### config.mk
export PLATFORM = ihp-sg13g2
export DESIGN_NAME = mem_arbiter_flat
export DESIGN_NICKNAME = d
export VERILOG_FILES = /design/src/rtl/mem_arbiter_if.sv /design/src/rtl/mem_arbiter.sv /design/src/flat_wrapper.sv
export SDC_FILE = /design/constraint.sdc
export NUM_CORES = 1
export LEC_CHECK = 0
export BUFFER_PORTS_ARGS = -buffer_cell sg13g2_buf_4
export CORE_MARGIN = 30
export CORE_UTILIZATION = 27
export CTS_CLUSTER_DIAMETER = 80
export DETAILED_ROUTE_END_ITERATION = 8
export PLACE_DENSITY = 0.74
export SLEW_MARGIN = 10
export SYNTH_ARGS = -nofsm -noshare
export SYNTH_HDL_FRONTEND = slang
export SYNTH_SLANG_ARGS = --single-unit
### constraint.sdc
create_clock -name CLK -period 1.8 [get_ports CLK]
set_input_delay 0.18 -clock CLK [delete_from_list [all_inputs] [get_ports CLK]]
set_output_delay 0.18 -clock CLK [all_outputs]
set_load 0.02 [all_outputs]
### src/rtl/mem_arbiter_if.sv
// ---------------------------------------------------------------------------
// mem_arbiter_if
//
// Bundles the instruction-cache, data-cache and RAM signals seen by the
// memory arbiter.
//
// Handshake semantics (applies to both requester sides):
//   A requester raises iREN (or dREN/dWEN) and holds it, together with its
//   address/data, until it sees its wait signal low for one cycle. Wait low
//   means the transfer completed in that cycle and iload/dload carry the
//   read data. Dropping the request before wait goes low abandons the
//   access. The RAM completes the current strobe in any cycle where
//   ramready is high.
//
// Modports:
//   slave  - used by the arbiter (answers cache requests, drives the RAM)
//   master - used by the environment (caches and RAM model)
// ---------------------------------------------------------------------------
interface mem_arbiter_if #(
  parameter int ADDR_W = 32
);
  // Instruction-cache side
  logic              iREN;
  logic [ADDR_W-1:0] iaddr;
  logic              iwait;
  logic [ADDR_W-1:0] iload;

  // Data-cache side
  logic              dREN;
  logic              dWEN;
  logic [ADDR_W-1:0] daddr;
  logic [ADDR_W-1:0] dstore;
  logic              dwait;
  logic [ADDR_W-1:0] dload;

  // RAM side
  logic              ramREN;
  logic              ramWEN;
  logic [ADDR_W-1:0] ramaddr;
  logic [ADDR_W-1:0] ramstore;
  logic [ADDR_W-1:0] ramload;
  logic              ramready;

  modport slave (
    input  iREN, iaddr,
    output iwait, iload,
    input  dREN, dWEN, daddr, dstore,
    output dwait, dload,
    output ramREN, ramWEN, ramaddr, ramstore,
    input  ramload, ramready
  );

  modport master (
    output iREN, iaddr,
    input  iwait, iload,
    output dREN, dWEN, daddr, dstore,
    input  dwait, dload,
    input  ramREN, ramWEN, ramaddr, ramstore,
    output ramload, ramready
  );
endinterface

### src/rtl/mem_arbiter.sv
// ---------------------------------------------------------------------------
// mem_arbiter
//
// Merges instruction-cache and data-cache traffic onto a single-ported RAM,
// one transaction at a time. The data side wins by default; a saturating
// starvation counter forces an instruction grant once the instruction side
// has been kept waiting STARVE_LIMIT cycles.
//
// Ports:
//   CLK          - system clock, rising edge
//   nRST         - synchronous active-low reset
//   bus          - mem_arbiter_if.slave: cache request/response + RAM signals
//   state_dbg    - current FSM state (0 IDLE, 1 SERVE_I, 2 SERVE_D)
//   starve_count - current starvation counter value
//
// Timing: a grant is taken from the state register, so a request first
// seen in IDLE drives the RAM on the following cycle. Every transaction is
// followed by at least one IDLE cycle.
// ---------------------------------------------------------------------------
module mem_arbiter #(
  parameter int ADDR_W       = 32,
  parameter int STARVE_LIMIT = 4
) (
  input  logic        CLK,
  input  logic        nRST,
  mem_arbiter_if.slave bus,
  output logic [1:0]  state_dbg,
  output logic [3:0]  starve_count
);

  typedef enum logic [1:0] {
    IDLE    = 2'd0,
    SERVE_I = 2'd1,
    SERVE_D = 2'd2
  } state_t;

  localparam logic [3:0]        LIMIT     = 4'(STARVE_LIMIT);
  localparam logic [3:0]        CNT_MAX   = 4'hF;
  localparam logic [ADDR_W-1:0] ZERO_WORD = '0;

  state_t     state;
  state_t     state_next;
  logic [3:0] cnt;
  logic [3:0] cnt_next;
  logic       starve;
  logic       d_req;

  assign d_req  = bus.dREN | bus.dWEN;
  assign starve = (cnt >= LIMIT);

  // Read data is a straight copy of the RAM bus; the wait signals qualify it.
  assign bus.iload = bus.ramload;
  assign bus.dload = bus.ramload;

  assign state_dbg    = state;
  assign starve_count = cnt;

  // -------------------------------------------------------------------------
  // State and counter registers
  // -------------------------------------------------------------------------
  always_ff @(posedge CLK) begin
    if (!nRST) begin
      state <= IDLE;
      cnt   <= 4'd0;
    end else begin
      state <= state_next;
      cnt   <= cnt_next;
    end
  end

  // -------------------------------------------------------------------------
  // Starvation counter: counts cycles the instruction side is requesting but
  // not granted. While SERVE_I is in flight it holds its value, and it
  // clears once the instruction access completes or the request goes away.
  // -------------------------------------------------------------------------
  always_comb begin
    cnt_next = cnt;
    if (!bus.iREN) begin
      cnt_next = 4'd0;
    end else if (state == SERVE_I) begin
      if (bus.ramready) begin
        cnt_next = 4'd0;
      end
    end else if (cnt != CNT_MAX) begin
      cnt_next = cnt + 4'd1;
    end
  end

  // -------------------------------------------------------------------------
  // Next state and outputs
  // -------------------------------------------------------------------------
  always_comb begin
    state_next   = state;
    bus.iwait    = 1'b1;
    bus.dwait    = 1'b1;
    bus.ramREN   = 1'b0;
    bus.ramWEN   = 1'b0;
    bus.ramaddr  = ZERO_WORD;
    bus.ramstore = ZERO_WORD;

    unique case (state)
      IDLE: begin
        // starve only matters here; it never preempts a data access
        if (starve && bus.iREN) begin
          state_next = SERVE_I;
        end else if (d_req) begin
          state_next = SERVE_D;
        end else if (bus.iREN) begin
          state_next = SERVE_I;
        end
      end

      SERVE_I: begin
        if (!bus.iREN) begin
          // requester abandoned the fetch: no strobe, no completion
          state_next = IDLE;
        end else begin
          bus.ramREN  = 1'b1;
          bus.ramaddr = bus.iaddr;
          if (bus.ramready) begin
            bus.iwait  = 1'b0;
            state_next = IDLE;
          end
        end
      end

      SERVE_D: begin
        if (!d_req) begin
          state_next = IDLE;
        end else begin
          bus.ramaddr  = bus.daddr;
          bus.ramstore = bus.dstore;
          // write takes precedence when both enables are high
          if (bus.dWEN) begin
            bus.ramWEN = 1'b1;
          end else begin
            bus.ramREN = 1'b1;
          end
          if (bus.ramready) begin
            bus.dwait  = 1'b0;
            state_next = IDLE;
          end
        end
      end

      default: begin
        state_next = IDLE;
      end
    endcase
  end

endmodule

### src/flat_wrapper.sv
// flat-port wrapper written by rule: the top's interface ports become plain ports
module mem_arbiter_flat 
#(
  parameter int ADDR_W       = 32,
  parameter int STARVE_LIMIT = 4
)
  (CLK, nRST, state_dbg, starve_count, bus_iREN, bus_iaddr, bus_iwait, bus_iload, bus_dREN, bus_dWEN, bus_daddr, bus_dstore, bus_dwait, bus_dload, bus_ramREN, bus_ramWEN, bus_ramaddr, bus_ramstore, bus_ramload, bus_ramready);
  mem_arbiter_if #(.ADDR_W(ADDR_W)) bus_i ();
  input  logic CLK;
  input  logic nRST;
  output logic [1:0] state_dbg;
  output logic [3:0] starve_count;
  input wire logic [$bits(bus_i.iREN)-1:0] bus_iREN;
  input wire logic [$bits(bus_i.iaddr)-1:0] bus_iaddr;
  output wire logic [$bits(bus_i.iwait)-1:0] bus_iwait;
  output wire logic [$bits(bus_i.iload)-1:0] bus_iload;
  input wire logic [$bits(bus_i.dREN)-1:0] bus_dREN;
  input wire logic [$bits(bus_i.dWEN)-1:0] bus_dWEN;
  input wire logic [$bits(bus_i.daddr)-1:0] bus_daddr;
  input wire logic [$bits(bus_i.dstore)-1:0] bus_dstore;
  output wire logic [$bits(bus_i.dwait)-1:0] bus_dwait;
  output wire logic [$bits(bus_i.dload)-1:0] bus_dload;
  output wire logic [$bits(bus_i.ramREN)-1:0] bus_ramREN;
  output wire logic [$bits(bus_i.ramWEN)-1:0] bus_ramWEN;
  output wire logic [$bits(bus_i.ramaddr)-1:0] bus_ramaddr;
  output wire logic [$bits(bus_i.ramstore)-1:0] bus_ramstore;
  input wire logic [$bits(bus_i.ramload)-1:0] bus_ramload;
  input wire logic [$bits(bus_i.ramready)-1:0] bus_ramready;
  assign bus_i.iREN = bus_iREN;
  assign bus_i.iaddr = bus_iaddr;
  assign bus_iwait = bus_i.iwait;
  assign bus_iload = bus_i.iload;
  assign bus_i.dREN = bus_dREN;
  assign bus_i.dWEN = bus_dWEN;
  assign bus_i.daddr = bus_daddr;
  assign bus_i.dstore = bus_dstore;
  assign bus_dwait = bus_i.dwait;
  assign bus_dload = bus_i.dload;
  assign bus_ramREN = bus_i.ramREN;
  assign bus_ramWEN = bus_i.ramWEN;
  assign bus_ramaddr = bus_i.ramaddr;
  assign bus_ramstore = bus_i.ramstore;
  assign bus_i.ramload = bus_ramload;
  assign bus_i.ramready = bus_ramready;
  mem_arbiter #(.ADDR_W(ADDR_W), .STARVE_LIMIT(STARVE_LIMIT)) u_core (.CLK(CLK), .nRST(nRST), .bus(bus_i), .state_dbg(state_dbg), .starve_count(starve_count));
endmodule
**After elaboration in Yosys (flattened, before gate mapping)**

Index checks and enable logic that the tools add are counted.

- Register bits: 6
- Word-level logic and storage cells: 42

- $add $sub $neg: 1
- Magnitude comparators: 1
- Eq/ne operators: 5
- Mux-type cells: 27
- Bitwise gates (word level): 1
- Reduce and logical (&&, ||, !) cells: 5

Operators by type and width:

| kind | count |
|---|---|
| $mux 32 | 4 |
| $pmux 32 s2 | 1 |
| $mux 2 | 6 |
| $mux 4 | 3 |
| $mux 1 | 11 |
| $pmux 2 s3 | 1 |
| $add 4x1->4 const B | 1 |
| $ge 4x3->1 const B | 1 |
| $ne 4x2->1 const B | 1 |
| $ne 4x4->1 const B | 1 |
| $reduce_and 2->1 | 2 |
| $eq 2x1->1 const B | 1 |
| $eq 2x2->1 const B | 1 |
| $logic_not 2->1 | 1 |
| $ne 2x2->1 const B | 1 |
| $pmux 1 s2 | 1 |
| $reduce_bool 2->1 | 1 |
| $logic_and 1x1->1 | 1 |
| $or 1x1->1 | 1 |

**Depth between registers and ports, before layout**

Gate-level depths: netlist of run 1.

- Word-level depth: 4
- Depth in mapped cells: 5
- Gate-level depth less buffers: 3

**Worst setup path before layout of run 1**

Ideal clock, no wire load.

- Path kind: register to output
- Start: reg u_core.state[1], in the netlist u_core.state_dbg[1]
- End: out bus_ramaddr[10]
- Data arrival time: 0.858 ns
- Data required time: 1.620 ns
- Slack: 0.762 ns
- Stages on the path, launching flop included: 6
- Buffers on the path: 2
- Cells stage by stage: dfrbpq_1 nor2b_2 nand2b_1 buf_2 buf_4 o21ai_1

- Longest elaborated chain between the ends: 2

RTL lines:

| what | line | RTL |
|---|---|---|
| from (decl) | mem_arbiter.sv:41 | `state_t state;` |
| from (signal assigned) | mem_arbiter.sv:66 | `state <= state_next;` |
| $eq 2x2->1 or $eq 2x1->1 (tied branches) | mem_arbiter.sv:101 | `unique case (state)` |
| $pmux 32 s2 (*) | mem_arbiter.sv:101 |  |
| to (decl) | flat_wrapper.sv:25 | `output wire logic [$bits(bus_i.ramaddr)-1:0] bus_ramaddr;` |

Mark *: on every way between the ends. The rest lies on a longest branch, timed or not.

**Worst setup path in the final report of run 1**

Ends and elaborated chain as after synthesis.

==> results of run 1 <==
[through the flow]
stage,instance area (um^2),hold slack [ns],cells,total power (uW)
after floorplan,2430,0.270,257,417
after detailed placement,4410,0.326,371,577
after global placement,4410,0.317,371,573
after CTS,4460,0.175,374,675
final,4460,0.178,374,666
after global routing,4460,0.178,374,701
[report_power, final]
| group | switching (uW) | internal [uW] |
|---|---|---|
| clock network | 33.6 | 60.7 |
| logic | 160 | 221 |
| registers | 4.48 | 186 |
| total | 198 | 468 |
[sequential cells by signal (all words and copies together) (netlist names)]
signal / count
u_core.starve_count: 4
u_core.state_dbg: 2
[path summary, 6_finish.rpt]
check,startpoint,end,slack [ns],cells after the start
setup / recovery,u_core.state_dbg[1],bus_ramaddr[10],0.30,6
hold / removal,nRST,u_core.state_dbg[1],0.18,3
hold reg to reg,u_core.starve_count[1],u_core.starve_count[1],0.33,2
setup reg to reg,u_core.state_dbg[0],u_core.starve_count[2],0.72,4
[area by class of cell]
type,count,share of cell area
Clock buffer,3,0.00977
Inverter,35,0.0427
Multi-Input combinational cell,130,0.271
Sequential cell,6,0.0659
Tie cell,6,0.00977
Timing Repair Buffer,194,0.601
[metal layers]
layer   global-route usage  up-vias  routed length, um
Metal5                   0        -                  0
Metal4             0.00361        0                147
Metal1                   -      978                  -
Metal2               0.135      759               5500
Metal3               0.119       34               6240
[worst max-delay path: stages, from the launching register on]
cell,delay [ns]
dfrbpq_1,0.24
nor2b_2,0.15
nand2b_1,0.22
buf_2,0.16
buf_1,0.14
o21ai_1,0.12
buf_4,0.13
[cell families (layout without fill, tap and decap cells)]
kind of cell    Yosys count  count (layout)  share of synthesized area
buf+inv                 115             232                      0.371
simple gates             90              90                      0.348
compound gates           40              40                      0.155
flops                     6               6                      0.123
other cells               1               6                    0.00303
[layout by cell type, fill, tap and decap left out, types with 2 or more instances in the layout]
| cell | synthesis | layout |
|---|---|---|
| nor3_1 | 2 | 2 |
| nand2_1 | 4 | 4 |
| nor2b_1 | 2 | 2 |
| nand2b_1 | 3 | 3 |
| nand3_1 | 34 | 34 |
| o21ai_1 | 34 | 34 |
| inv_1 | 35 | 35 |
| a21oi_1 | 4 | 4 |
| dfrbpq_1 | 6 | 6 |
| buf_4 | 7 | 178 |
| buf_1 | 67 | 18 |
| nor4_1 | 3 | 3 |
| tiehi | 1 | 6 |
| nor2b_2 | 2 | 2 |
| and2_1 | 36 | 36 |
==> results.toml, run 1 <==
[synth]
synthesis.area_um2 = 2400
synth_top_area_frac = 0.203
ys_ff_latch = 6
yosysWarnings = 1
yosysTopAreaCell = "buf_1"
netlist_top_cells_area = "buf_1, and2_1, nand3_1"
synth_top_cells_by_count = "buf_1, and2_1, inv_1"
synth_area_per_cell_um2 = 9.52
netlist_instances = 252
seq_area_frac_synth = 0.123
ys_types = 23
post-synth-top-count-cell = "buf_1"
synth_ff_type = "dfrbpq_1"

[clock_tree]
cts_buffers = 3
postCtsSetupRepairBufs = 0
post_cts_resized = 0
cts_tree = "built"
ctsHoldBuffers = 0
cts-root-buf = "buf_4"
htree_levels = 1
worstSkewPairLatency_ns = 0.16
cts_num_sinks = 6
cts.path.max_buffers = 2
clkTransAtPathRegs_ns = 0.03

[sta]
period_minus_slack_ns = 1.50
maxSlewHeadroom = 0.879
setup_violations = 0
hold_viol = 0
fin_crit_sh = 0.833
fanout_violations = 0
layout_setup_ws_ns = 0.301
fmax_mhz = 667
clock_skew_ns = 0.00116
worst_pin_slew_ns = 0.303
tns_ns = 0
slew_viol_final = 0
grt_setup_unrepaired = "false"

[grt]
grt.total_usage = 0.0640
grt_overflow = 0
grt_first_pass_wirelength_um = 15800
grt_max_degree = 9
antenna_found_initial = 0
grt_pass1_vias = 1844

[die]
fp.dieArea_um2 = 23800
die_h_um = 154
die_w_um = 154
rows = 24
core_um2 = 8490
nWellTaps = 0
io_pins = 272
start_util = 0.282

[place]
io_buffers = 175
pre_cts_slack_ns = 0.460
dpl.hpwl_um = 11100
place_congestion = 0.632

[layout]
multi_input_comb_area_um2 = 1210
drive_above_1_share = 0.487
final_nets = 510
utilization = 0.525
fillers = 521
diodes = 0
register_area_um2 = 294
area_delta_synth_final_pct = 85.9

[critical_path]
path_class = "register to output pin"
worstPathArrival_ns = 1.32
cp.required_ns = 1.62
cp-end-kind = "output pin"
start_kind = "register"
cp_max_fo = 8

[route]
dr.first_iter.drc_count = 110
wl_um = 11900
vias = 1771
drc = 0
ant_nets = 0
wl_per_cell_um = 31.8
dr.pass1.iters = 4
vias_per_cell = 4.74

[power_and_ir_drop]
leakage_uw = 0.296
ir_drop_mv = 0.767
power.density_nw_per_um2 = 149

[flow_run]
drv_cap = 0

[outcome]
status = "finished clean"

[min_path]
hold_class = "input pin to register"
Note: power is estimated with default switching activity, not from simulation.
==> run 2, diff against run 1 <==
==> constraint.sdc (replaced) <==
create_clock -name CLK -period 1.52 [get_ports CLK]
set_input_delay 0.152 -clock CLK [delete_from_list [all_inputs] [get_ports CLK]]
set_output_delay 0.152 -clock CLK [all_outputs]
set_load 0.02 [all_outputs]
==> results.toml, run 2 (same netlist as run 1, synthesis figures left out) <==
[outcome]
status = "finished clean"

[critical_path]
path_class = "register to output pin"
worstPathArrival_ns = 1.27
start_kind = "register"
r2r_slack_ns = 0.64
cp-end-kind = "output pin"
cp_max_fo = 8
cp.required_ns = 1.37

[die]
die_h_um = 154
io_pins = 272
rows = 24
start_util = 0.282
core_um2 = 8490
nWellTaps = 0
die_w_um = 154
fp.dieArea_um2 = 23800

[place]
dpl_cell_area_um2 = 4450
place_congestion = 0.625
pre_cts_slack_ns = 0.264
io_buffers = 175
dp.cells = 374
dpl.hpwl_um = 11400

[clock_tree]
clkTransAtPathRegs_ns = 0.03
cts.path.max_buffers = 2
cts_tree = "built"
ctsHoldBuffers = 0
cts_buffers = 3
post_cts_resized = 0
cts-root-buf = "buf_4"
htree_levels = 1
worstSkewPairLatency_ns = 0.16
postCtsSetupRepairBufs = 0
cts_num_sinks = 6

[grt]
grt_max_degree = 9
grt.total_usage = 0.0658
grt_overflow = 0
antenna_found_initial = 0
grt_pass1_vias = 1872
grt_first_pass_wirelength_um = 16300

[sta]
period_minus_slack_ns = 1.42
setup_violations = 0
worst_pin_slew_ns = 0.220
hold_viol = 0
fanout_violations = 0
tns_ns = 0
grt_setup_unrepaired = "false"
slew_viol_final = 0
layout_setup_ws_ns = 0.0983
maxSlewHeadroom = 0.912
fin_crit_sh = 0.935
hold_ws_ns = 0.151
clock_skew_ns = 0.00283
fmax_mhz = 703

[route]
wl_metal3_um = 6310
dr.first_iter.drc_count = 89
ant_nets = 0
wl_metal4_um = 253
drc = 0
vias_per_cell = 4.76
wl_per_cell_um = 32.0
drt-metal2-wl_um = 5520
highest_layer = "Metal4"
wl_um = 12100
vias = 1796
dr.pass1.iters = 4

[power_and_ir_drop]
leakage_uw = 0.291
ir_drop_mv = 1.66
power.density_nw_per_um2 = 176

[flow_run]
drv_cap = 0

[layout]
mostFrequentLayoutCell = "buf_4"
largest_reg_flops = 4
fin_cells = 377
final_nets = 513
layout_common_cells = "buf_4, and2_1, inv_1"
area_delta_synth_final_pct = 87.4
final_area_um2 = 4500
diodes = 0
drive_above_1_share = 0.485

[min_path]
hold_class = "input pin to register"
==> run 2: final cells by class <==
type	count	area, um^2
clock buffers	3	43.5
fillers	538	4000
inverters	35	191
multi-input cells	130	1210
flip-flops and latches	6	294
tie cells	6	43.5
repair buffers	197	2720
==> run 2: layer usage <==
metal,global-route usage,vias to the layer above
Metal4,0.00361,0
Metal2,0.142,778
Metal5,0,-
Metal3,0.120,38
Metal1,-,980
==> run 2: critical path, stage by stage, from the launching register on <==
cell and delay, ns:
dfrbpq_1 0.24, nor2b_2 0.16, nand2b_1 0.22, buf_1 0.21
o21ai_1 0.15, buf_4 0.14
==> run 2: power by group <==
group / internal [uW] / switching (uW)
Combinational: 266 / 192
Sequential: 221 / 5.53
Clock: 71.7 / 34.4
==> run 2: worst paths after layout <==
check                                             from                     end  cells after the start
worst max-delay path               u_core.state_dbg[1]          bus_ramaddr[1]                      5
worst min register to register  u_core.starve_count[1]  u_core.starve_count[1]                      2
worst max register to register     u_core.state_dbg[0]  u_core.starve_count[1]                      4
worst min-delay path                              nRST     u_core.state_dbg[1]                      3
==> run 2: through the flow <==
stage / total power (uW) / utilization
after CTS: 797 / 0.529
after global routing: 830 / 0.529
after floorplan: 493 / -
after detailed placement: 690 / 0.524
final: 790 / 0.529
after global placement: 685 / 0.524
==> run 3, diff against run 2 <==
--- a/config.mk
+++ b/config.mk
@@ -11,6 +11,7 @@
 export CTS_CLUSTER_DIAMETER = 80
 export DETAILED_ROUTE_END_ITERATION = 8
 export PLACE_DENSITY = 0.74
+export SKIP_LAST_GASP = 1
 export SLEW_MARGIN = 10
 export SYNTH_ARGS = -nofsm -noshare
 export SYNTH_HDL_FRONTEND = slang
==> constraint.sdc (replaced) <==
create_clock -name CLK -period 1.52 [get_ports CLK]
set_input_delay 0.304 -clock CLK [delete_from_list [all_inputs] [get_ports CLK]]
set_output_delay 0.304 -clock CLK [all_outputs]
set_load 0.02 [all_outputs]
==> results.toml, run 3 (same netlist as run 1, synthesis figures left out) <==
[min_path]
hold_class = "input pin to register"

[layout]
final_nets = 516
diodes = 0
fin_cells = 380
mostFrequentLayoutCell = "buf_4"
area_delta_synth_final_pct = 89.6
largest_reg_flops = 4
layout_common_cells = "buf_4, and2_1, inv_1"
drive_above_1_share = 0.500

[clock_tree]
htree_levels = 1
cts-root-buf = "buf_4"
worstSkewPairLatency_ns = 0.16
cts.path.max_buffers = 2
cts_tree = "built"
clkTransAtPathRegs_ns = 0.03
cts_buffers = 3
cts_num_sinks = 6

[die]
fp.dieArea_um2 = 23800
die_h_um = 154
rows = 24
io_pins = 272
core_um2 = 8490
start_util = 0.282
die_w_um = 154
nWellTaps = 0

[sta]
clock_skew_ns = 0.00140
grt_setup_unrepaired = "false"
setup_violations = 0
fmax_mhz = 698
period_minus_slack_ns = 1.43
tns_ns = 0
layout_setup_ws_ns = 0.0878
fanout_violations = 0
maxSlewHeadroom = 0.937
fin_crit_sh = 0.942
hold_viol = 0
worst_pin_slew_ns = 0.157
slew_viol_final = 0

[critical_path]
cp_common_cell = "nor2b_2"
worstPathArrival_ns = 1.13
max_stage_delay_ns = 0.22
cp_cell_sequence = "nor2b_2 > nor2b_2 > buf_1 > and2_1 > buf_4"
cp_max_fo = 8
cp-end-kind = "output pin"
start_kind = "register"
cp_slowest_cell = "dfrbpq_2"
path_class = "register to output pin"
cp.required_ns = 1.22

[grt]
grt_max_degree = 9
grt_first_pass_wirelength_um = 16500
antenna_found_initial = 0
busiest_layer = "Metal2"
grt_overflow = 0
grt.total_usage = 0.0663
grt_pass1_vias = 1946
grt_use_metal2 = 0.142
use_metal3 = 0.122
grtUsagemetal4 = 0.00361

[place]
pre_cts_slack_ns = 0.122
dpl.hpwl_um = 11400
io_buffers = 175
place_congestion = 0.623
dp.cells = 374

[power_and_ir_drop]
p_total_uw = 803
power.density_nw_per_um2 = 176
leakage_uw = 0.290
ir_drop_mv = 2.98

[route]
dr.pass1.iters = 4
ant_nets = 0
wl_um = 12200
wl_per_cell_um = 32.1
dr.first_iter.drc_count = 107
vias_per_cell = 4.87
vias = 1851
drc = 0

[flow_run]
drv_cap = 0

[outcome]
status = "finished clean"
-- run 3: critical path, delay by kind of cell, from the launching register on --
kind,cells,cell delay [ns]
flip-flops,1,0.22
AND/OR/NAND/NOR,3,0.48
buffers and inverters,2,0.26
-- run 3: timing repair --
action                     in CTS  in global routing
cloned                          0                  0
hold buffers                    0                  0
setup endpoints to repair      10                 52
gates resized for setup         0                  6
setup buffers                   2                  1
-- run 3: area by class of cell --
type	instances	area [um^2]
fillers	532	3940
repair buffers	200	2770
multi-input cells	130	1210
flip-flops and latches	6	296
inverters	35	191
clock buffers	3	43.5
tie cells	6	43.5
-- run 3: stage by stage --
step / hold slack (ns) / area [um^2] / util
2_1_floorplan: 0.352 / 2430 / -
3_3_place_gp: 0.321 / 4460 / 0.525
3_5_place_dp: 0.324 / 4460 / 0.525
4_1_cts: 0.313 / 4530 / 0.533
5_1_grt: 0.320 / 4550 / 0.536
6_report: 0.312 / 4550 / 0.536
-- run 3: path summary, 6_finish.rpt --
path	from	end	slack [ns]	cells past startpoint
max reg2reg	u_core.state_dbg[0]	u_core.starve_count[2]	0.65	4
min reg2reg	u_core.state_dbg[1]	u_core.state_dbg[0]	0.32	1
max	u_core.state_dbg[1]	bus_ramstore[18]	0.09	5
min	nRST	u_core.state_dbg[1]	0.31	3
-- run 3: report_power, final --
part	switching, uW	internal [uW]	total (uW)
sequential	5.35	221	227
clock	34.7	71.7	107
combinational	196	273	469
total	236	566	803
-- run 3: per-layer routing --
layer	share of wire	wire, um
Metal4	0.019	229
Metal2	0.46	5660
Metal3	0.52	6310
Metal5	0	0
